### src/rtl/riscv_mc_pkg.sv
// riscv_mc_pkg: shared states, opcodes and select encodings for the multicycle RV32I controller
package riscv_mc_pkg;
  typedef enum logic [3:0] {
    S_FETCH, S_DECODE, S_MEMADR, S_MEMREAD, S_MEMWB, S_MEMWRITE, S_EXECR, S_EXECI,
    S_ALUWB, S_BRANCH, S_JAL, S_JALR, S_LUI, S_AUIPC, S_TRAP
  } state_t;
  localparam logic [3:0] ALU_ADD = 4'd0, ALU_SUB = 4'd1, ALU_AND = 4'd2, ALU_OR = 4'd3,
    ALU_XOR = 4'd4, ALU_SLT = 4'd5, ALU_SLL = 4'd6, ALU_SRL = 4'd7, ALU_SRA = 4'd8,
    ALU_SLTU = 4'd9, ALU_PASSB = 4'd10;
  localparam logic [6:0] OP_LOAD = 7'b0000011, OP_STORE = 7'b0100011, OP_R = 7'b0110011,
    OP_I = 7'b0010011, OP_BRANCH = 7'b1100011, OP_JAL = 7'b1101111, OP_JALR = 7'b1100111,
    OP_LUI = 7'b0110111, OP_AUIPC = 7'b0010111;
  localparam logic [2:0] IMM_I = 3'b000, IMM_S = 3'b001, IMM_B = 3'b010, IMM_J = 3'b011,
    IMM_U = 3'b100;
  localparam logic [1:0] RES_ALUOUT = 2'b00, RES_DATA = 2'b01, RES_ALURESULT = 2'b10;
  localparam logic [1:0] SRCA_PC = 2'b00, SRCA_OLDPC = 2'b01, SRCA_A = 2'b10;
  localparam logic [1:0] SRCB_B = 2'b00, SRCB_IMM = 2'b01, SRCB_4 = 2'b10;
  localparam logic [1:0] ALUOP_ADD = 2'b00, ALUOP_SUB = 2'b01, ALUOP_FUNCT = 2'b10;
endpackage

### src/rtl/riscv_mc_aludec.sv
// riscv_mc_aludec: ALU operation class plus funct fields -> ALUControl and bad-funct flag
module riscv_mc_aludec
  import riscv_mc_pkg::*;
(
  input  logic [1:0] aluop,
  input  logic [2:0] funct3,
  input  logic       funct7b5,
  input  logic       is_r,
  output logic [3:0] alu_control,
  output logic       bad_funct
);
  always_comb begin
    alu_control = ALU_ADD;
    bad_funct = 1'b0;
    if (aluop == ALUOP_SUB) begin
      alu_control = ALU_SUB;
      bad_funct = funct3[2:1] != 2'b00;
    end else if (aluop == ALUOP_FUNCT) begin
      case (funct3)
        3'b000:  alu_control = (is_r && funct7b5) ? ALU_SUB : ALU_ADD;
        3'b001:  alu_control = ALU_SLL;
        3'b010:  alu_control = ALU_SLT;
        3'b011:  alu_control = ALU_SLTU;
        3'b100:  alu_control = ALU_XOR;
        3'b101:  alu_control = funct7b5 ? ALU_SRA : ALU_SRL;
        3'b110:  alu_control = ALU_OR;
        default: alu_control = ALU_AND;
      endcase
    end
  end
endmodule

### src/rtl/riscv_mc_controller.sv
// riscv_mc_controller: multicycle RV32I control FSM with memory stall, illegal trap and retire counter
module riscv_mc_controller
  import riscv_mc_pkg::*;
#(
  parameter int TRAP_ON_ILLEGAL = 1,
  parameter int CNT_W = 32
) (
  input  logic             clk,
  input  logic             reset,
  input  logic [6:0]       op,
  input  logic [2:0]       funct3,
  input  logic             funct7b5,
  input  logic             Zero,
  input  logic             MemReady,
  output logic             PCWrite,
  output logic             AdrSrc,
  output logic             MemWrite,
  output logic             IRWrite,
  output logic [1:0]       ResultSrc,
  output logic [1:0]       ALUSrcA,
  output logic [1:0]       ALUSrcB,
  output logic [2:0]       ImmSrc,
  output logic [3:0]       ALUControl,
  output logic             RegWrite,
  output logic             Illegal,
  output logic [CNT_W-1:0] InstrRet
);
  state_t state, next;
  logic pc_update, ir_w, mem_w, reg_w, taken, bad_funct;
  logic [1:0] aluop;
  logic [3:0] dec_ctrl;
  state_t bad_next;
  assign bad_next = (TRAP_ON_ILLEGAL != 0) ? S_TRAP : S_FETCH;
  assign aluop = (state == S_EXECR || state == S_EXECI) ? ALUOP_FUNCT :
                 (state == S_BRANCH) ? ALUOP_SUB : ALUOP_ADD;
  assign taken = (funct3 == 3'b000) ? Zero : (funct3 == 3'b001) ? ~Zero : 1'b0;
  riscv_mc_aludec u_aludec (
    .aluop(aluop), .funct3(funct3), .funct7b5(funct7b5), .is_r(state == S_EXECR),
    .alu_control(dec_ctrl), .bad_funct(bad_funct)
  );
  always_ff @(posedge clk) begin
    if (reset) begin
      state <= S_FETCH;
      InstrRet <= '0;
    end else begin
      state <= next;
      if (state != S_FETCH && next == S_FETCH) InstrRet <= InstrRet + CNT_W'(1);
    end
  end
  always_comb begin
    next = state;
    pc_update = 1'b0;
    ir_w = 1'b0;
    mem_w = 1'b0;
    reg_w = 1'b0;
    AdrSrc = 1'b0;
    ResultSrc = RES_ALUOUT;
    ALUSrcA = SRCA_PC;
    ALUSrcB = SRCB_B;
    ImmSrc = IMM_I;
    case (state)
      S_FETCH: begin
        ALUSrcB = SRCB_4;
        ResultSrc = RES_ALURESULT;
        ir_w = MemReady;
        pc_update = MemReady;
        next = MemReady ? S_DECODE : S_FETCH;
      end
      S_DECODE: begin
        // branch/jump target is precomputed here into ALUOut
        ALUSrcA = SRCA_OLDPC;
        ALUSrcB = SRCB_IMM;
        ImmSrc = (op == OP_JAL) ? IMM_J : IMM_B;
        case (op)
          OP_LOAD, OP_STORE: next = S_MEMADR;
          OP_R:      next = S_EXECR;
          OP_I:      next = S_EXECI;
          OP_BRANCH: next = S_BRANCH;
          OP_JAL:    next = S_JAL;
          OP_JALR:   next = S_JALR;
          OP_LUI:    next = S_LUI;
          OP_AUIPC:  next = S_AUIPC;
          default:   next = bad_next;
        endcase
      end
      S_MEMADR: begin
        ALUSrcA = SRCA_A;
        ALUSrcB = SRCB_IMM;
        ImmSrc = (op == OP_STORE) ? IMM_S : IMM_I;
        next = (op == OP_STORE) ? S_MEMWRITE : S_MEMREAD;
      end
      S_MEMREAD: begin
        AdrSrc = 1'b1;
        next = MemReady ? S_MEMWB : S_MEMREAD;
      end
      S_MEMWB: begin
        ResultSrc = RES_DATA;
        reg_w = 1'b1;
        next = S_FETCH;
      end
      S_MEMWRITE: begin
        AdrSrc = 1'b1;
        mem_w = 1'b1;
        next = MemReady ? S_FETCH : S_MEMWRITE;
      end
      S_EXECR: begin
        ALUSrcA = SRCA_A;
        next = S_ALUWB;
      end
      S_EXECI: begin
        ALUSrcA = SRCA_A;
        ALUSrcB = SRCB_IMM;
        next = S_ALUWB;
      end
      S_ALUWB: begin
        reg_w = 1'b1;
        next = S_FETCH;
      end
      S_BRANCH: begin
        ALUSrcA = SRCA_A;
        next = bad_funct ? bad_next : S_FETCH;
      end
      S_JAL: begin
        ALUSrcA = SRCA_OLDPC;
        ALUSrcB = SRCB_4;
        pc_update = 1'b1;
        next = S_ALUWB;
      end
      S_JALR: begin
        ALUSrcA = SRCA_A;
        ALUSrcB = SRCB_IMM;
        ResultSrc = RES_ALURESULT;
        pc_update = 1'b1;
        next = S_ALUWB;
      end
      S_LUI: begin
        ALUSrcB = SRCB_IMM;
        ImmSrc = IMM_U;
        next = S_ALUWB;
      end
      S_AUIPC: begin
        ALUSrcA = SRCA_OLDPC;
        ALUSrcB = SRCB_IMM;
        ImmSrc = IMM_U;
        next = S_ALUWB;
      end
      default: next = S_TRAP;
    endcase
  end
  assign ALUControl = (state == S_LUI) ? ALU_PASSB : dec_ctrl;
  assign PCWrite = ~reset & (pc_update | (state == S_BRANCH & taken & ~bad_funct));
  assign IRWrite = ~reset & ir_w;
  assign MemWrite = ~reset & mem_w;
  assign RegWrite = ~reset & reg_w;
  assign Illegal = ~reset & (state == S_TRAP);
endmodule

### config.mk
export PLATFORM = ihp-sg13g2
export DESIGN_NAME = riscv_mc_controller
export DESIGN_NICKNAME = d
export VERILOG_FILES = /design/src/rtl/riscv_mc_pkg.sv /design/src/rtl/riscv_mc_aludec.sv /design/src/rtl/riscv_mc_controller.sv
export SDC_FILE = /design/constraint.sdc
export NUM_CORES = 1
export LEC_CHECK = 0
export BUFFER_PORTS_ARGS = -buffer_cell sg13g2_buf_4
export CORE_ASPECT_RATIO = 1.75
export CORE_MARGIN = 22
export CORE_UTILIZATION = 46
export DETAILED_ROUTE_END_ITERATION = 16
export GPL_ROUTABILITY_DRIVEN = 0
export PLACE_DENSITY = 0.76
export SLEW_MARGIN = 30
export SYNTH_ARGS = -nofsm -noshare
export SYNTH_HDL_FRONTEND = slang
export SYNTH_HIERARCHICAL = 1
export SYNTH_SLANG_ARGS = --single-unit
### constraint.sdc
create_clock -name clk -period 2.4 [get_ports clk]
set_input_delay 0.48 -clock clk [delete_from_list [all_inputs] [get_ports clk]]
set_output_delay 0.48 -clock clk [all_outputs]
set_load 0.03 [all_outputs]
==> results of run 1 <==
[cells in the final DEF, fill, tap and decap left out, drive strengths merged, types with 8 or more instances in the layout]
cell type  count
buf          102
nor2          40
dfrbpq        36
tiehi         36
nand2         26
a21oi         25
o21ai         25
nor2b         22
nand3         21
mux2          17
nor3          17
nor4          17
inv           16
or3           15
and2          11
nand2b        11
nand4          8
[state kept, by name (all words and copies together) (netlist names)]
name and cells:
InstrRet 32, state 4
[stage by stage]
stage / hold slack [ps] / worst slack, ps / cell area (sq um) / instances / utilization
final: 347 / 276 / 6320 / 469 / 0.594
after global routing: 365 / 110 / 6320 / 469 / 0.594
after CTS: 345 / 279 / 6320 / 469 / 0.594
after detailed placement: 332 / 244 / 6170 / 456 / 0.580
after global placement: 314 / 303 / 6170 / 456 / 0.580
after floorplan: 390 / 430 / 5250 / 388 / -
[layout make-up]
class,count,area [sq um],area share
clock inverter,4,21.8,0.00344
sequential,36,1760,0.279
inverter,12,65.3,0.0103
multi-input combinational,279,2920,0.462
clock buffer,9,131,0.0207
timing repair buffer,93,1160,0.183
tie,36,261,0.0413
[kinds of logic (layout without fill, tap and decap cells)]
family	after synthesis	after routing
simple gates	202	202
compound gates	56	56
xor+xnor	4	4
buf+inv	37	118
mux	17	17
flops	36	36
other cells	1	36
[worst max path at each step]
stage / end / depth (start not counted) / from
after detailed placement: InstrRet[9]$_SDFFE_PP0P_ / 9 / op[3]
after floorplan: InstrRet[25]$_SDFFE_PP0P_ / 15 / state[2]$_SDFF_PP0_
after global placement: InstrRet[5]$_SDFFE_PP0P_ / 9 / op[3]
final: InstrRet[9]$_SDFFE_PP0P_ / 13 / state[1]$_SDFF_PP0_
after CTS: InstrRet[9]$_SDFFE_PP0P_ / 13 / state[1]$_SDFF_PP0_
after global routing: InstrRet[9]$_SDFFE_PP0P_ / 13 / state[1]$_SDFF_PP0_
[tightest hold or removal path, stage by stage (launching register included)]
cell and delay [ps]:
dfrbpq_1 210, o21ai_1 50, a21oi_1 50
[report_power, final]
part	internal [mW]	switching [mW]
clock network	0.142	0.140
registers	0.828	0.0114
logic	0.112	0.203
total	1.08	0.354
[metal layers]
metal,routed length [um],track usage
Metal2,6360,0.196
Metal3,3900,0.0826
Metal4,205,0
Metal5,0,0
==> qor.csv, run 1 <==
metric,value,unit
fin_crit,2120,ps
drv_slew,0,
fmax,0.471,GHz
hold_depth,2,
post-route-period-util,0.885,
gr-usage-all-layers,0.0657,
synth_warnings,4,
cts.clk_slew.worst_paths,40,ps
cts.sink_count,36,
port_buffers,65,
synth-seq-area-share,0.353,
r2r_start,state[1]$_SDFF_PP0_,
clk_path_buf_depth,2,
outcome,completed,
io_pins,66,
synthMuxAreaShare,0.0617,
syn_inst,353,
area_growth,26.5,%
cts_tree,done,
grt_pass1_wl,16600,um
holdCritStartpoint,InstrRet[12]$_SDFFE_PP0P_,
num_vias,2700,
power.density,227,mW/mm^2
cts_buffers,9,
crit_arrival,2210,ps
reg2reg_to,InstrRet[9]$_SDFFE_PP0P_,
critPathRequiredTime,2490,ps
reg2reg_slack,280,ps
synth_compound_area_frac,0.107,
skew,3.05,ps
synthXorXnorAreaFrac,0.0116,
yosys.area.top_type,dfrbpq_1,
final-hold-violation-count,0,
path_buf_inv,2,
ir_drop,0.00190,V
drc,0,
crit_slowest_cell,or4_1,
num_tap_cells,0,
ant_nets,0,
ys_ff_latch,36,
worstPathCellList,buf_2 > nor2b_1 > and2_1 > nand2b_1 > nor2_1 > nand2_1 > nand2b_1 > a21o_1 > nand4_1 > or4_1 > buf_1 > or4_1 > a21oi_1,
yosysUniqueCellTypes,33,
worstSetupPathType,register to register,
relSlewSlack,0.865,
critPathMaxFanout,8,
dr.pass1.iters,5,
endpoint_kind,register,
fanout_violations,0,
synth_top_area_share,0.353,
synth_most_common_cell,nor2_1,
dpl.hpwl,8510,um
post_drt_wl_per_cell,22.3,um
coreArea,0.0106,sq mm
hold_buffers,0,
synth_common_cells,"nor2_1 (39), dfrbpq_1 (36), a21oi_1 (25), o21ai_1 (25), nand2_1 (24)",
p_leak,301,nW
fill_cells,600,
die_w,123,um
maxCapViolCount,0,
rows,36,
crit_family,simple AND/OR/NAND/NOR gates,
drive_above_1_share,0.200,
rsz0062_at_grt,false,
die_h,182,um
grt_pass1_vias,2597,
synthSimpleGateAreaFrac,0.405,
antenna_found_initial,0,
worst_path_largest_cell_delay,340,ps
min_to,InstrRet[12]$_SDFFE_PP0P_,
start_util,0.469,
fin_nets,482,
cp-start-kind,register,
worst_slew_pin_slew,338,ps
total_power,1.44,mW
cts_resized,0,
clk_latency,220,ps
ys_top_cells_by_area,"dfrbpq_1 (35%), mux2_1 (6.2%), nor2_1 (5.7%), nor4_2 (4.8%), a21oi_1 (4.5%)",
drt_iter0_markers,154,
setup_viol_count_final,0,
synth_comb_area_leader,simple AND/OR/NAND/NOR gates,
synth_ff_type,dfrbpq_1,
via_per_inst,5.76,
hold_class,register to register,
cts-htree-levels,3,
r2r_cells,13,
totalWireLength,10500,um
fin_setup_tns,0,ps
dieArea,0.0223,sq mm
grt-ovfl-total,0,
antenna_cells,0,
post-cts-setup-buffers,0,
grt_max_degree,9,
syn_area,0.00500,sq mm
root_buffer,buf_4,
syn-mean-instance-area,14.2,sq um
No activity file was read; power rests on OpenSTA's default activity.
==> run 2: changes to the inputs <==
--- a/config.mk
+++ b/config.mk
@@ -11,9 +11,8 @@
 export CORE_UTILIZATION = 46
 export DETAILED_ROUTE_END_ITERATION = 16
 export GPL_ROUTABILITY_DRIVEN = 0
-export PLACE_DENSITY = 0.76
+export PLACE_DENSITY = 0.71
 export SLEW_MARGIN = 30
 export SYNTH_ARGS = -nofsm -noshare
 export SYNTH_HDL_FRONTEND = slang
-export SYNTH_HIERARCHICAL = 1
 export SYNTH_SLANG_ARGS = --single-unit
==> run 2 against run 1 <==
Against the previous run: clock power about the same; global-route usage up 0.35 points; via count down 7.3%; combinational power about the same; fmax up 17%; cell count down 7.0%; sequential cell count unchanged; critical endpoint is now ImmSrc[0]; largest cell class unchanged.
==> qor.csv, run 2 <==
metric,value,unit,change
min_to,InstrRet[31]$_SDFFE_PP0P_,,
cts_tree,done,,
r2r_cells,9,,-4
final-hold-violation-count,0,,unchanged
largest_registers,"InstrRet (32), state (4)",,
rsz0062_at_grt,false,,
synth_most_common_cell,dfrbpq_1,,
fin_crit,1810,ps,-310 ps
pre_cts_slack,585,ps,+341 ps
gr-usage-all-layers,0.0692,,+0.00355
cts.clk_slew.worst_paths,40,ps,about the same
totalWireLength,10000,um,-4.0%
yosys.area.top_type,dfrbpq_1,,
via_per_inst,5.74,,-0.32%
drv_slew,0,,unchanged
grt_pass1_wl,15800,um,-4.9%
top_register,InstrRet,,
cts_resized,0,,unchanged
dieArea,0.0208,sq mm,-6.8%
dr_wl_metal4,596,um,+190%
clk_latency,230,ps,about the same
cts_buffers,9,,unchanged
rows,34,,-5.6%
synth-seq-area-share,0.390,,+0.0374
place_area,0.00568,sq mm,-7.9%
wl_metal2,5730,um,-9.9%
dpl.hpwl,8240,um,-3.2%
hold_depth,2,,unchanged
drt_iter0_markers,184,,+19%
crit_arrival,1330,ps,-880 ps
fin_nets,449,,-6.8%
grt-ovfl-total,0,,unchanged
die_w,119,um,-3.2%
antenna_cells,0,,unchanged
endpoint_kind,primary output,,
maxCapViolCount,0,,unchanged
r2r_start,state[3]$_SDFF_PP0_,,
ir_drop,0.00153,V,-20%
power.density,246,mW/mm^2,+8.4%
syn_inst,323,,-8.5%
skew,5.06,ps,+2.00 ps
setup_viol_count_final,0,,unchanged
holdCritStartpoint,InstrRet[31]$_SDFFE_PP0P_,,
fanout_violations,0,,unchanged
io_pins,66,,unchanged
port_buffers,65,,unchanged
grt_pass1_vias,2407,,-7.3%
synth_common_cells,"dfrbpq_1 (36), nor2_1 (34), a21oi_1 (31)",,
post-cts-setup-buffers,0,,unchanged
critPathRequiredTime,1920,ps,-570 ps
cp-startpoint,state[0]$_SDFF_PP0_,,
relSlewSlack,0.833,,-0.0323
num_tap_cells,0,,unchanged
reg2reg_slack,680,ps,+400 ps
area_growth,29.2,%,
outcome,completed,,
syn_area,0.00452,sq mm,-9.6%
drc,0,,unchanged
antenna_found_initial,0,,unchanged
synth_warnings,1,,-3
cp-start-kind,register,,
drive_above_1_share,0.172,,-0.0284
p_leak,252,nW,-16%
num_vias,2502,,-7.3%
post_drt_wl_per_cell,23.0,um,+3.3%
metal3_length,3700,um,-5.1%
ant_nets,0,,unchanged
reg2reg_to,InstrRet[9]$_SDFFE_PP0P_,,
synth_ff_type,dfrbpq_1,,
dr.pass1.iters,4,,-1
final_area,0.00584,sq mm,-7.7%
final_common_cell,buf_4,,
yosysUniqueCellTypes,31,,-6.1%
cts-htree-levels,3,,unchanged
final_core_util,0.610,,+0.0163
grt_max_degree,9,,unchanged
root_buffer,buf_4,,
synth_top_area_share,0.390,,+0.0374
fin_setup_tns,0,ps,unchanged
syn-mean-instance-area,14.0,sq um,-1.2%
ys_ff_latch,36,,unchanged
post-route-period-util,0.756,,-0.129
critPathMaxFanout,8,,unchanged
largest_reg_flops,32,,unchanged
ys_top_cells_by_area,"dfrbpq_1 (39%), a21oi_1 (6.2%), o21ai_1 (5.6%), nor2_1 (5.5%), xnor2_1 (5.1%)",,
fmax,0.551,GHz,+17%
worst_slew_pin_slew,419,ps,+80.9 ps
die_h,175,um,-3.7%
worstSetupPathType,register to primary output,,
hold_buffers,0,,unchanged
post-route-worst-setup-slack,585,ps,+310 ps
coreArea,0.00956,sq mm,-10%
start_util,0.472,,+0.00316
clk_path_buf_depth,2,,unchanged
cts.sink_count,36,,unchanged
hold_class,register to register,,
mostFrequentLayoutCells,"buf_4 (74), dfrbpq_1 (36), tiehi (36)",,
-- run 2: final cells by class --
class | instances | area [sq um]
Clock inverter | 4 | 21.8
Inverter | 18 | 98.0
Sequential cell | 36 | 1760
Tie cell | 36 | 261
Clock buffer | 9 | 131
Multi-Input combinational cell | 247 | 2460
Timing Repair Buffer | 86 | 1100
Fill cell | 568 | 3730
-- run 2: power by group --
group | switching, mW | internal, mW | total, mW
Combinational | 0.193 | 0.123 | 0.316
Sequential | 0.0107 | 0.829 | 0.840
Clock | 0.140 | 0.142 | 0.282
Total | 0.343 | 1.09 | 1.44
-- run 2: stage by stage --
| stage | instances | total power, mW | hold WS, ps |
|---|---|---|---|
| 3_3_place_gp | 423 | 1.16 | 310 |
| 6_report | 436 | 1.44 | 333 |
| 3_5_place_dp | 423 | 1.17 | 322 |
| 5_1_grt | 436 | 1.50 | 353 |
| 4_1_cts | 436 | 1.45 | 337 |
| 2_1_floorplan | 358 | 1.05 | 383 |
-- run 2: cell families after synthesis --
| logic type | share of synthesized area |
|---|---|
| and+or+nand+nor | 0.342 |
| other | 0.00161 |
| xor gates and xnor gates | 0.0546 |
| buffers and inverters | 0.0627 |
| AOI/OAI and AO/OA | 0.141 |
| DFF | 0.390 |
| muxes | 0.00803 |
-- run 2: critical path, stage by stage, from the launching register on --
cell      delay [ps]
dfrbpq_1         270
nand2b_1         230
nor2_1           280
nand3_1          130
o21ai_1           70
buf_4            140
-- run 2: how the worst max path moves through the flow --
stage,endpoint,slack (ps),cells past startpoint
after floorplan,ALUSrcB[1],780,5
after global routing,ImmSrc[0],440,5
after detailed placement,InstrRet[7]$_SDFFE_PP0P_,590,9
after global placement,InstrRet[7]$_SDFFE_PP0P_,630,9
after CTS,ImmSrc[0],570,5
final,ImmSrc[0],590,5
-- run 2: per-layer routing --
metal / share of wire / up-vias / global-route usage
Metal5: 0.0021 / - / 0
Metal4: 0.059 / 2 / 0
Metal3: 0.37 / 76 / 0.0875
Metal2: 0.57 / 1076 / 0.204
Metal1: - / 1348 / -
==> run 3: changes to the inputs <==
==> constraint.sdc (replaced) <==
create_clock -name clk -period 1.9 [get_ports clk]
set_input_delay 0.38 -clock clk [delete_from_list [all_inputs] [get_ports clk]]
set_output_delay 0.38 -clock clk [all_outputs]
set_load 0.03 [all_outputs]
==> run 3 against run 2 <==
Against the previous run: first-iteration DRC count shrank 17%; die area did not move; non-clock buffer count rose by 2; cell area up 0.31%; critical path depth is 2 higher; sequential cell count unchanged; total power up 27%; sequential share of layout area fell by 0.094 points; global-route usage about the same; cell count increased by 0.46%; largest cell class unchanged.
==> qor.csv, run 3 (synthesis gave the netlist of run 2 again) <==
metric,value,unit,change
drv_slew,0,,unchanged
drt_iter0_markers,153,,-17%
p_leak,257,nW,+1.9%
crit_slowest_cell,dfrbpq_1,,
dieArea,0.0208,sq mm,unchanged
area_growth,29.6,%,
port_buffers,65,,unchanged
cp-startpoint,state[2]$_SDFF_PP0_,,
grt_max_degree,9,,unchanged
dr.pass1.iters,4,,unchanged
clk_path_buf_depth,2,,unchanged
start_util,0.472,,unchanged
reg2reg_to,InstrRet[29]$_SDFFE_PP0P_,,
cp-start-kind,register,,
largest_reg_flops,32,,unchanged
rsz0062_at_grt,false,,
top_register,InstrRet,,
die_h,175,um,unchanged
setup_viol_count_final,0,,unchanged
drc,0,,unchanged
coreArea,0.00956,sq mm,unchanged
critPathRequiredTime,1520,ps,-400 ps
fmax,0.582,GHz,
ant_nets,0,,unchanged
rows,34,,unchanged
fanout_violations,0,,unchanged
mostFrequentLayoutCells,"buf_4 (74), dfrbpq_1 (36), tiehi (36)",,
ir_drop,0.00300,V,+96%
fin_nets,451,,+0.45%
worst_path_largest_cell_delay,200,ps,-80 ps
cp_num_cells,7,,+2
crit_end,ALUControl[1],,
wl_metal2,6010,um,+4.9%
post_drt_wl_per_cell,22.9,um,-0.48%
cts.clk_slew.worst_paths,40,ps,about the same
critPathMaxFanout,8,,unchanged
largest_registers,"InstrRet (32), state (4)",,
dp.cells,425,,+0.47%
cts-htree-levels,3,,unchanged
root_buffer,buf_4,,
outcome,completed,,
antenna_found_initial,0,,unchanged
cts.sink_count,36,,unchanged
drive_above_1_share,0.176,,+0.00378
worst_slew_pin_slew,374,ps,-45.0 ps
totalWireLength,10000,um,about the same
grt_pass1_wl,15700,um,-0.50%
metal3_length,3720,um,+0.57%
gr-usage-all-layers,0.0688,,-0.000493
crit_family,buffers and inverters,,
clk_latency,230,ps,about the same
path_buf_inv,4,,+3
hold-worst-slack,314,ps,-18.3 ps
crit_arrival,1340,ps,about the same
relSlewSlack,0.851,,+0.0179
num_vias,2515,,+0.52%
grt-ovfl-total,0,,unchanged
maxCapViolCount,0,,unchanged
cts_tree,done,,
grt_pass1_vias,2356,,-2.1%
power.density,311,mW/mm^2,+26%
num_tap_cells,0,,unchanged
cpMostUsedCell,buf_1,,
cts_buffers,9,,unchanged
io_pins,66,,unchanged
post-route-period-util,0.905,,
hold_class,input pin to register,,
final-hold-violation-count,0,,unchanged
r2r_start,InstrRet[10]$_SDFFE_PP0P_,,
skew,4.82,ps,-0.237 ps
via_per_inst,5.74,,about the same
die_w,119,um,unchanged
final_common_cell,buf_4,,
fin_setup_tns,0,ps,unchanged
dpl.hpwl,8320,um,+1.1%
fin_crit,1720,ps,
hold_buffers,0,,unchanged
dr_wl_metal4,314,um,-47%
endpoint_kind,primary output,,
finalNonFillerCells,438,,+0.46%
reg2reg_slack,310,ps,-370 ps
r2r_cells,6,,-3
worstPathCellList,buf_1 > buf_1 > buf_2 > nand2_1 > nand2b_1 > o21ai_1 > buf_4,,
worstSetupPathType,register to primary output,,
antenna_cells,0,,unchanged
[run 3: routing by layer]
| layer | share of wire | up-vias | global-route usage |
|---|---|---|---|
| Metal1 | - | 1347 | - |
| Metal4 | 0.031 | 0 | 0 |
| Metal2 | 0.60 | 1105 | 0.203 |
| Metal5 | 0 | - | 0 |
| Metal3 | 0.37 | 63 | 0.0868 |
[run 3: stage by stage]
step,instance area [sq um],worst slack [ps],total power [mW],utilization
final,5850,181,1.82,0.612
after global routing,5850,59.7,1.90,0.612
after CTS,5850,127,1.83,0.612
after detailed placement,5700,220,1.48,0.596
after global placement,5700,273,1.47,0.596
after floorplan,4770,375,1.32,-
[run 3: worst min-delay path by stage]
stage	from	end	slack (ps)	cells after the start
CTS	reset	state[2]$_SDFF_PP0_	310	2
global route	reset	state[1]$_SDFF_PP0_	310	2
finish	reset	state[2]$_SDFF_PP0_	310	2
floorplan	InstrRet[31]$_SDFFE_PP0P_	InstrRet[31]$_SDFFE_PP0P_	380	2
global placement	InstrRet[31]$_SDFFE_PP0P_	InstrRet[31]$_SDFFE_PP0P_	300	2
detailed placement	InstrRet[23]$_SDFFE_PP0P_	InstrRet[23]$_SDFFE_PP0P_	320	2
[run 3: layout make-up]
| type | instances | area [sq um] |
|---|---|---|
| clock inverter | 4 | 21.8 |
| tie | 36 | 261 |
| fill | 533 | 3710 |
| inverter | 18 | 98.0 |
| clock buffer | 9 | 131 |
| timing repair buffer | 88 | 1110 |
| sequential | 36 | 1760 |
| multi-input combinational | 247 | 2460 |
[run 3: power breakdown]
group          internal [mW]  switching, mW
clock                  0.180          0.177
combinational          0.159          0.243
sequential              1.05         0.0175
total                   1.39          0.437
[run 3: what timing repair did]
action,4_1_cts,5_1_grt
setup buffers,0,0
gates resized for setup,0,1
endpoints found under the setup margin,0,2
